--- config.mk ---
export PLATFORM = ihp-sg13g2
export DESIGN_NAME = rob
export DESIGN_NICKNAME = d
export VERILOG_FILES = /design/src/rtl/rob.sv
export SDC_FILE = /design/constraint.sdc
export NUM_CORES = 1
export LEC_CHECK = 0
export BUFFER_PORTS_ARGS = -buffer_cell sg13g2_buf_2
export CAP_MARGIN = 20
export CORE_ASPECT_RATIO = 0.7
export CORE_MARGIN = 20
export CORE_UTILIZATION = 30
export DETAILED_ROUTE_END_ITERATION = 12
export SLEW_MARGIN = 10
export SYNTH_ARGS = -nofsm -noshare
export SYNTH_HDL_FRONTEND = slang
export SYNTH_SLANG_ARGS = --single-unit
--- constraint.sdc ---
create_clock -name clk -period 3.6 [get_ports clk]
set_clock_uncertainty 0.05 [all_clocks]
set_input_delay 0.36 -clock clk [delete_from_list [all_inputs] [get_ports clk]]
set_output_delay 0.36 -clock clk [all_outputs]
set_load 0.01 [all_outputs]
--- src/rtl/rob.sv ---
// Reorder buffer: in-order allocate, CDB writeback with operand bypass,
// and in-order commit to the architectural register file.
module rob #(
    parameter int ROB_DEPTH = 16,
    parameter int ROB_PTR_W = $clog2(ROB_DEPTH),
    parameter int DATA_W    = 32
) (
    input  logic                 clk,
    input  logic                 rst,
    input  logic                 flush,
    input  logic                 alloc_valid,
    output logic                 alloc_ready,
    input  logic [4:0]           alloc_rd_addr,
    output logic [ROB_PTR_W-1:0] alloc_rob_id,
    input  logic                 cdb_valid,
    input  logic [ROB_PTR_W-1:0] cdb_rob_id,
    input  logic [DATA_W-1:0]    cdb_data,
    input  logic [ROB_PTR_W-1:0] rs1_rob_id,
    input  logic [ROB_PTR_W-1:0] rs2_rob_id,
    output logic                 rs1_ready,
    output logic                 rs2_ready,
    output logic [DATA_W-1:0]    rs1_data,
    output logic [DATA_W-1:0]    rs2_data,
    output logic                 commit,
    output logic [ROB_PTR_W-1:0] commit_rob_id,
    output logic [4:0]           commit_rd_addr,
    output logic [DATA_W-1:0]    commit_data
);

    typedef logic [ROB_PTR_W-1:0] idx_t;
    typedef logic [ROB_PTR_W:0]   ptr_t;

    localparam ptr_t PTR_ONE = ptr_t'(1);

    // Pointers carry an extra wrap bit to tell full from empty.
    ptr_t                 head;
    ptr_t                 tail;
    logic [ROB_DEPTH-1:0] valid;
    logic [ROB_DEPTH-1:0] done;
    logic [4:0]           rd_q   [ROB_DEPTH];
    logic [DATA_W-1:0]    data_q [ROB_DEPTH];

    idx_t head_idx;
    idx_t tail_idx;
    logic full;
    logic alloc_fire;
    logic cdb_hit;
    logic rs1_byp;
    logic rs2_byp;

    assign head_idx = head[ROB_PTR_W-1:0];
    assign tail_idx = tail[ROB_PTR_W-1:0];

    // Full when indices match but the wrap bits differ.
    assign full = (head_idx == tail_idx) &&
                  (head[ROB_PTR_W] != tail[ROB_PTR_W]);

    assign alloc_ready  = !full;
    assign alloc_rob_id = tail_idx;
    assign alloc_fire   = alloc_valid && !full;

    // Results aimed at squashed or retired slots are dropped.
    assign cdb_hit = cdb_valid && valid[cdb_rob_id];

    assign rs1_byp = cdb_hit && (cdb_rob_id == rs1_rob_id);
    assign rs2_byp = cdb_hit && (cdb_rob_id == rs2_rob_id);

    assign rs1_ready = (valid[rs1_rob_id] && done[rs1_rob_id]) || rs1_byp;
    assign rs2_ready = (valid[rs2_rob_id] && done[rs2_rob_id]) || rs2_byp;
    assign rs1_data  = rs1_byp ? cdb_data : data_q[rs1_rob_id];
    assign rs2_data  = rs2_byp ? cdb_data : data_q[rs2_rob_id];

    // Retirement looks only at registered state; no CDB shortcut.
    assign commit = valid[head_idx] && done[head_idx] && !flush;

    assign commit_rob_id  = head_idx;
    assign commit_rd_addr = rd_q[head_idx];
    assign commit_data    = data_q[head_idx];

    // Control state: pointers and per-entry valid/done flags.
    always_ff @(posedge clk) begin
        if (rst || flush) begin
            head  <= '0;
            tail  <= '0;
            valid <= '0;
            done  <= '0;
        end else begin
            if (cdb_hit) begin
                done[cdb_rob_id] <= 1'b1;
            end
            if (alloc_fire) begin
                valid[tail_idx] <= 1'b1;
                done[tail_idx]  <= 1'b0;
                tail            <= tail + PTR_ONE;
            end
            if (commit) begin
                valid[head_idx] <= 1'b0;
                head            <= head + PTR_ONE;
            end
        end
    end

    // Payload storage: destination and result, left unreset.
    always_ff @(posedge clk) begin
        if (!rst && !flush) begin
            if (alloc_fire) begin
                rd_q[tail_idx] <= alloc_rd_addr;
            end
            if (cdb_hit) begin
                data_q[cdb_rob_id] <= cdb_data;
            end
        end
    end

endmodule
==> impl_metrics.ini, run 1 <==
[timing]
drv_slew = 0
max-slew-margin-rel = 0.594
hold_viol = 0
drv_fanout = 1
setup_viol = 0
finalCritPeriodShare = 0.809
fmax_mhz = 343
grt_setup_unrepaired = no
fin_tns_setup_ns = 0
fin_crit_ns = 2.91
tightest_slew_ns = 1.02

[power_and_ir_drop]
p_leak_nw = 10000
powerDensity_nw_per_um2 = 212
peakVddDrop_uv = 3500
p_total_mw = 16.7

[min_path]
worstHoldStart = alloc_rd_addr[1]
whs_path_depth = 2
hp-class = primary input to flop
hold_end = rd_q[4][1]$_DFFE_PP_

[routing]
wl_per_cell_um = 47.9
num_vias = 23000
drc = 0
totalWireLength_um = 161000
wl_metal4_um = 1830
dr_wl_metal3_um = 81000
drt_iter0_drc = 938
ant_nets = 0
vias_per_cell = 6.86
wl_metal2_um = 77500
drtPass1Iterations = 5

[flow_run]
cap_violations = 0

[floorplan]
core_um2 = 232000
die_h_um = 445
die_w_um = 618
die-area_um2 = 275000
nWellTaps = 0
num_io_pins = 167
start_util = 0.303
rows = 106

[finish]
post-route-util = 0.342
final_area_um2 = 79100
syn2layout_area_growth_pct = 12.7
nets = 3406
instances_no_fill = 3351
drive_above_1_share = 0.101
antenna_cells = 0

[clocking]
cts_tree = built
cts_buffer_depth = 3
numCtsBuffers = 97
cts-root-buf = buf_16
htreeDepth = 4
cts_setup_buffers = 0
ctsResizeCount = 0
cts_sinks = 638
path_clk_slew_ns = 0.02
clock_latency_ns = 0.35
postCtsHoldBufs = 0

[logic_synthesis]
synth.top_cell.area_share = 0.445
synth_top_cell_by_area = dfrbpq_1
synth_cells = 2427
synth_area_leaders = dfrbpq_1 45%, mux4_1 29%, mux2_1 17%, buf_8 2.2%, buf_1 1.6%
ys_ff_latch = 638
yosys-top-cells-count = 658 x mux2_1, 638 x dfrbpq_1, 527 x mux4_1, 152 x buf_1, 74 x buf_2
synth_area_per_cell_um2 = 28.9
ys_seq_area_frac = 0.445
synthFlopType = dfrbpq_1
synth_cell_types = 39
mappedNetlistArea_um2 = 70200
yosys.cell_count.top_type = mux2_1
ys_warn_count = 1

[setup_path]
worst-endpoint-arrival_ns = 2.50
worstSetupPathType = primary input to primary output
end_kind = primary output
r2r_start = valid[15]$_SDFF_PP0_
cp_max_fo = 8
r2r_cells = 5
start_kind = primary input
required_ns = 3.19
rr_endpoint = data_q[14][10]$_DFFE_PP_
regToRegSetupSlack_ns = 1.36

[grt]
grt_max_degree = 17
grt_overflow = 0
antenna_found_initial = 2
grt_first_pass_wirelength_um = 228000
grt_usage = 0.0741
grt_pass1_vias = 25700

[placed_design]
gp_congestion = 0.478
placed_cells = 3253
placed_cell_area_um2 = 74700
numPortBuffers = 166
hpwl_um = 122000

[run_status]
outcome = finished, violations left
violations = fanout limit
## kinds of logic after synthesis
group,after synthesis,synth area share
buffers and inverters,353,0.0639
muxes,1185,0.456
AOI/OAI and AO/OA,59,0.00855
DFF,638,0.445
other,1,0.000103
xor gates and xnor gates,17,0.00352
and+or+nand+nor,174,0.0223
## per-stage QoR
| stage | hold slack (ns) | worst slack, ns |
|---|---|---|
| 2_1_floorplan | 0.226 | 1.73 |
| 6_report | 0.161 | 0.686 |
| 3_5_place_dp | 0.256 | 0.657 |
| 5_1_grt | 0.0636 | 0.530 |
| 3_3_place_gp | 0.258 | 0.732 |
| 4_1_cts | 0.0491 | 0.653 |
## critical path, cell delays in order
cell     delay (ns)
buf_2          0.13
buf_1          0.23
mux4_1         0.29
and4_2         0.14
or4_2          0.28
nand2_2        0.24
buf_2          0.23
buf_1          0.27
mux2_1         0.24
buf_2          0.09
## routing by layer
metal,track usage,part of all wire
Metal5,0.000257,0.0012
Metal2,0.160,0.48
Metal4,0.000553,0.011
Metal3,0.137,0.50
## sequential cells by signal, indices dropped and copies added (netlist names), named ones only
signal and cells:
rd_q 80, data_q 512, done 16, valid 16, head 5, tail 5
## cell type report
cell class,count,area [µm²]
timing repair buffer,532,4310
multi-input combinational,1435,34400
clock buffer,97,4400
clock inverter,1,7.26
tie,638,4630
inverter,10,54.4
sequential,638,31300
fill,14100,152000
## placed cells by master (no fill, tap or decap), types with 12 or more instances in the layout
master | Yosys | routed
mux2_1 | 658 | 658
dfrbpq_1 | 638 | 638
tiehi | 1 | 638
mux4_1 | 527 | 527
buf_1 | 152 | 312
buf_2 | 74 | 210
buf_16 | 12 | 97
nand2_1 | 51 | 51
nor2_1 | 37 | 37
a21oi_1 | 22 | 22
a22oi_1 | 16 | 16
o21ai_1 | 14 | 14
and2_1 | 12 | 12
nand2b_1 | 12 | 12
## power by group
| group | total, mW | internal (mW) | switching (mW) |
|---|---|---|---|
| sequential | 9.70 | 9.67 | 0.0239 |
| clock | 6.13 | 3.92 | 2.20 |
| combinational | 0.906 | 0.509 | 0.396 |
| total | 16.7 | 14.1 | 2.62 |
## worst max-delay path by stage
stage | cells after the start | start | endpoint | slack [ns]
after floorplan | 9 | cdb_rob_id[0] | rs1_data[10] | 1.73
after global placement | 10 | cdb_rob_id[0] | rs2_data[17] | 0.73
after detailed placement | 10 | cdb_rob_id[0] | rs2_data[17] | 0.66
after CTS | 10 | cdb_rob_id[0] | rs2_data[17] | 0.65
after global routing | 10 | cdb_rob_id[0] | rs2_data[17] | 0.53
final | 10 | cdb_rob_id[0] | rs2_data[17] | 0.69
Power figures use the tool's default switching activity.
==> inputs of run 2 (changes only) <==
--- a/config.mk
+++ b/config.mk
@@ -5,6 +5,7 @@
 export SDC_FILE = /design/constraint.sdc
 export NUM_CORES = 1
 export LEC_CHECK = 0
+export ABC_AREA = 1
 export BUFFER_PORTS_ARGS = -buffer_cell sg13g2_buf_2
 export CAP_MARGIN = 20
 export CORE_ASPECT_RATIO = 0.7
==> constraint.sdc (replaced) <==
create_clock -name clk -period 2.35 [get_ports clk]
set_clock_uncertainty 0.05 [all_clocks]
set_input_delay 0.235 -clock clk [delete_from_list [all_inputs] [get_ports clk]]
set_output_delay 0.235 -clock clk [all_outputs]
set_load 0.01 [all_outputs]
==> run 2 against run 1 <==
The run still ends with fanout limit unresolved. Via count is 120% higher. Cell count is 130% higher. Flip-flop and latch count stayed put. Global-route usage is 2.9 points higher. Critical path depth is 2 higher. Area after synthesis is 23% higher. Clock power is 56% higher. Critical endpoint is now rs1_data[0]. Largest cell class unchanged.
==> impl_metrics.ini, run 2 <==
[setup_path]
cp_max_fo = 8
r2r_cells = 9
worst-endpoint-arrival_ns = 1.98
rr_endpoint = rd_q[1][0]$_DFFE_PP_
required_ns = 2.07
regToRegSetupSlack_ns = 0.36
r2r_start = head[1]$_SDFFE_PP0P_
worstSetupPathType = primary input to primary output
start_kind = primary input
end_kind = primary output

[finish]
nets = 7701
final_cell_mix = 1191 x nand3_1, 1013 x nand2_1, 860 x o21ai_1, 732 x a21oi_1, 709 x buf_1
mostFrequentLayoutCell = nand3_1
drive_above_1_share = 0.144
top_regs = data_q (512), rd_q (80)
regMostFlops = data_q
largest_reg_flops = 512
syn2layout_area_growth_pct = 10.4
antenna_cells = 0
instances_no_fill = 7646
final_area_um2 = 95200

[logic_synthesis]
synthFlopType = dfrbpq_1
mappedNetlistArea_um2 = 86200
synth.top_cell.area_share = 0.363
synth_top_cell_by_area = dfrbpq_1
ys_warn_count = 1
synth_area_per_cell_um2 = 13.0
synth_cells = 6629
yosys-top-cells-count = 1191 x nand3_1, 1017 x nand2_1, 860 x o21ai_1, 732 x a21oi_1, 638 x dfrbpq_1
synth_cell_types = 32
ys_ff_latch = 638
yosys.cell_count.top_type = nand3_1
ys_seq_area_frac = 0.363
synth_area_leaders = dfrbpq_1 36%, nand3_1 13%, o21ai_1 9.1%, nand2_1 8.6%, a21oi_1 7.7%

[power_and_ir_drop]
peakVddDrop_uv = 13300
p_total_mw = 26.4
p_leak_nw = 12200
powerDensity_nw_per_um2 = 277

[timing]
tightest_slew_ns = 0.489
fin_crit_ns = 2.27
drv_slew = 0
fmax_mhz = 441
setup_viol = 0
hold_viol = 0
worst_slack_ns = 0.0837
finalCritPeriodShare = 0.964
drv_fanout = 1
finalHoldWorstSlack_ns = 0.127
max-slew-margin-rel = 0.805

[routing]
wl_metal4_um = 20200
wl_per_cell_um = 36.0
drt_iter0_drc = 4308
totalWireLength_um = 275000
wl_metal2_um = 117000
ant_nets = 0
drtPass1Iterations = 5
vias_per_cell = 6.56
num_vias = 50100
drc = 0
dr_wl_metal3_um = 134000

[floorplan]
die_h_um = 488
die_w_um = 681
rows = 117
num_io_pins = 167
nWellTaps = 0
core_um2 = 283000
die-area_um2 = 333000
start_util = 0.304

[min_path]
hp-class = primary input to flop
whs_path_depth = 3
hold_end = data_q[5][17]$_DFFE_PP_
worstHoldStart = cdb_data[17]

[grt]
grt_max_degree = 17
grt_usage = 0.103
grt_pass1_vias = 47700
grt_first_pass_wirelength_um = 388000
grt_overflow = 0
antenna_found_initial = 7

[clocking]
cts_buffer_depth = 3
cts_sinks = 638
htreeDepth = 4
cts_tree = built
numCtsBuffers = 97
cts-root-buf = buf_16
path_clk_slew_ns = 0.03
clock_latency_ns = 0.36

[run_status]
violations = fanout limit
outcome = finished, violations left

[flow_run]
cap_violations = 0

[placed_design]
hpwl_um = 215000
placed_cell_area_um2 = 90000
numPortBuffers = 166
gp_congestion = 0.539
placed_cells = 7502
dp_slack_ns = 0.177
==> run 2: changes by cell type after synthesis, moves of 386 or more <==
cell / change
inv_1: +386
a21oi_1: +710
nand2_2: +488
nand3_1: +1189
mux2_1: -658
nand2_1: +966
mux4_1: -527
o21ai_1: +846
==> run 2: layer usage <==
metal / vias to the layer above / share of wire / GRT usage
Metal1: 23700 / - / -
Metal2: 23200 / 0.42 / 0.218
Metal3: 2930 / 0.49 / 0.185
Metal4: 223 / 0.074 / 0.00758
Metal5: - / 0.014 / 0.00340
==> run 2: area by class of cell <==
class	count	area, µm²
Clock buffer	97	4400
Clock inverter	1	7.26
Fill cell	18800	188000
Inverter	402	2210
Multi-Input combinational cell	4658	41600
Sequential cell	638	31300
Tie cell	638	4630
Timing Repair Buffer	1212	11100
==> run 2: worst max-delay path, cell delays in order <==
cell and delay [ns]:
buf_2 0.18, buf_1 0.30, buf_1 0.29, buf_1 0.22
a21oi_1 0.10, o21ai_1 0.06, nand3_1 0.12, nand3_1 0.07
nand2_1 0.06, nand2_1 0.04, o21ai_1 0.15, buf_2 0.14
==> run 2: worst max-delay path by stage <==
stage | start | end | slack (ns) | depth (start not counted)
after floorplan | cdb_rob_id[1] | rs1_data[10] | 0.80 | 15
after global placement | rs1_rob_id[2] | rs1_data[0] | 0.19 | 12
after detailed placement | rs1_rob_id[2] | rs1_data[0] | 0.18 | 12
after CTS | valid[15]$_SDFF_PP0_ | rs1_data[19] | 0.002 | 11
after global routing | flop | commit_data[8] | -0.02 | 12
final | rs1_rob_id[2] | rs1_data[0] | 0.08 | 12
==> run 2: power by group <==
part / switching [mW] / total (mW) / internal, mW
registers: 0.0354 / 14.8 / 14.8
logic: 1.41 / 2.00 / 0.598
clock network: 3.55 / 9.56 / 6.00
total: 4.99 / 26.4 / 21.4
==> run 2: kinds of logic after synthesis <==
group,Yosys count,synth area share
compound gates,1621,0.171
xor+xnor,15,0.00253
buf+inv,1332,0.155
flops,638,0.363
other cells,1,0.0000842
simple gates,3022,0.308
==> run 2: what timing repair did <==
item	4_1_cts	5_1_grt
hold buffers	35	0
endpoints found under the setup margin	34	55
setup buffers	3	8
cloned	0	0
pin swaps	0	1
hold endpoints to repair	78	0
gates resized for setup	6	31
==> run 2: per-stage QoR <==
stage	TNS (ns)	util
finish	0	0.336
CTS	0	0.335
floorplan	0	-
detailed placement	0	0.318
global route	-0.0306	0.336
global placement	0	0.318
==> inputs of run 3 (changes only) <==
--- a/config.mk
+++ b/config.mk
@@ -12,6 +12,7 @@
 export CORE_MARGIN = 20
 export CORE_UTILIZATION = 30
 export DETAILED_ROUTE_END_ITERATION = 12
+export MAX_ROUTING_LAYER = Metal4
 export SLEW_MARGIN = 10
 export SYNTH_ARGS = -nofsm -noshare
 export SYNTH_HDL_FRONTEND = slang
==> run 3 against run 2 <==
The run still ends with fanout limit unresolved. Worst setup slack lost 0.011 ns. Cell count barely moved. Maximum frequency shrank 0.49%. Non-clock buffer count grew 1. Critical endpoint unchanged.
==> impl_metrics.ini, run 3 (synthesis gave the netlist of run 2 again) <==
[setup_path]
start_kind = primary input
worst-endpoint-arrival_ns = 1.99
cp_max_fo = 8
rr_endpoint = rd_q[1][0]$_DFFE_PP_
regToRegSetupSlack_ns = 0.36
worstSetupPathType = primary input to primary output
crit_path_start = rs1_rob_id[2]
r2r_cells = 9
r2r_start = head[1]$_SDFFE_PP0P_
end_kind = primary output
required_ns = 2.07

[grt]
grt_max_degree = 17
grt_overflow = 0
antenna_found_initial = 5
grt_usage = 0.142
grt_pass1_vias = 48300
grt_first_pass_wirelength_um = 391000

[min_path]
whs_path_depth = 3
hold_end = data_q[5][17]$_DFFE_PP_
worstHoldStart = cdb_data[17]
hp-class = primary input to flop

[run_status]
outcome = finished, violations left
violations = fanout limit

[timing]
hold_viol = 0
fin_tns_setup_ns = 0
finalCritPeriodShare = 0.969
setup_viol = 0
max-slew-margin-rel = 0.801
drv_fanout = 2
fmax_mhz = 439
drv_slew = 0
fin_crit_ns = 2.28
tightest_slew_ns = 0.499

[clocking]
cts_buffer_depth = 3
path_clk_slew_ns = 0.03
cts_tree = built
cts_sinks = 638
htreeDepth = 4
numCtsBuffers = 97
cts-root-buf = buf_16
clock_latency_ns = 0.36

[finish]
final_area_um2 = 95200
top_regs = data_q (512), rd_q (80)
largest_reg_flops = 512
drive_above_1_share = 0.145
regMostFlops = data_q
mostFrequentLayoutCell = nand3_1
final_cell_mix = 1191 x nand3_1, 1011 x nand2_1, 860 x o21ai_1, 732 x a21oi_1, 707 x buf_1
fillers = 18800
syn2layout_area_growth_pct = 10.4
seq_area_um2 = 31300
multiInputGateArea_um2 = 41600
nets = 7702

[floorplan]
die-area_um2 = 333000
nWellTaps = 0
num_io_pins = 167
rows = 117
die_w_um = 681
start_util = 0.304
core_um2 = 283000
die_h_um = 488

[power_and_ir_drop]
powerDensity_nw_per_um2 = 278
p_leak_nw = 12200
peakVddDrop_uv = 13300

[routing]
ant_nets = 0
wl_per_cell_um = 36.0
drc = 0
drt_iter0_drc = 4225
totalWireLength_um = 276000
num_vias = 50000
vias_per_cell = 6.54
drtPass1Iterations = 6

[placed_design]
numPortBuffers = 166
gp_congestion = 0.671
placed_cell_area_um2 = 90000
hpwl_um = 215000

[flow_run]
cap_violations = 0
run 3: repair_timing:
| action | in CTS | in global routing |
|---|---|---|
| pin swaps | 0 | 1 |
| endpoints found under the hold margin | 78 | 0 |
| resized for setup | 6 | 39 |
| hold buffers | 35 | 0 |
| setup buffers | 3 | 9 |
| endpoints found under the setup margin | 34 | 60 |
run 3: layout make-up:
class / instances / share of cell area
diodes: 2 / 0.000114
repair buffers: 1213 / 0.117
clock inverters: 1 / 0.0000762
inverters: 402 / 0.0232
tie cells: 638 / 0.0486
clock buffers: 97 / 0.0462
multi-input cells: 4658 / 0.437
flip-flops and latches: 638 / 0.328
run 3: layer usage:
metal | track usage | wire length, µm
Metal2 | 0.222 | 119000
Metal3 | 0.189 | 138000
Metal4 | 0.00362 | 17700
Metal5 | - | 0
run 3: metrics by stage:
stage               hold slack [ns]  cells  setup WS [ns]  utilization  power [mW]
floorplan                     0.215   7266          0.805            -        16.1
global placement              0.225   7502          0.186        0.318        16.8
detailed placement            0.229   7502          0.177        0.318        16.9
CTS                          0.0129   7638        0.00153        0.335        26.3
global route                 0.0254   7647        -0.0169        0.336        27.0
finish                        0.128   7649         0.0725        0.336        26.4
run 3: how the worst max path moves through the flow:
stage | end | cells past startpoint
detailed placement | rs1_data[0] | 12
global placement | rs1_data[0] | 12
floorplan | rs1_data[10] | 15
global route | commit_data[8] | 11
finish | rs1_data[0] | 12
CTS | rs1_data[19] | 11
run 3: worst max-delay path, cell delays in order:
cell	delay (ns)
buf_2	0.18
buf_1	0.31
buf_1	0.29
buf_1	0.22
a21oi_1	0.10
o21ai_1	0.05
nand3_1	0.14
nand3_1	0.07
nand2_1	0.06
nand2_1	0.04
o21ai_1	0.14
buf_2	0.14
run 3: power by group:
| part | internal, mW | total, mW | switching (mW) |
|---|---|---|---|
| logic | 0.598 | 2.01 | 1.42 |
| clock network | 6.00 | 9.57 | 3.56 |
| registers | 14.8 | 14.8 | 0.0358 |
| total | 21.4 | 26.4 | 5.01 |
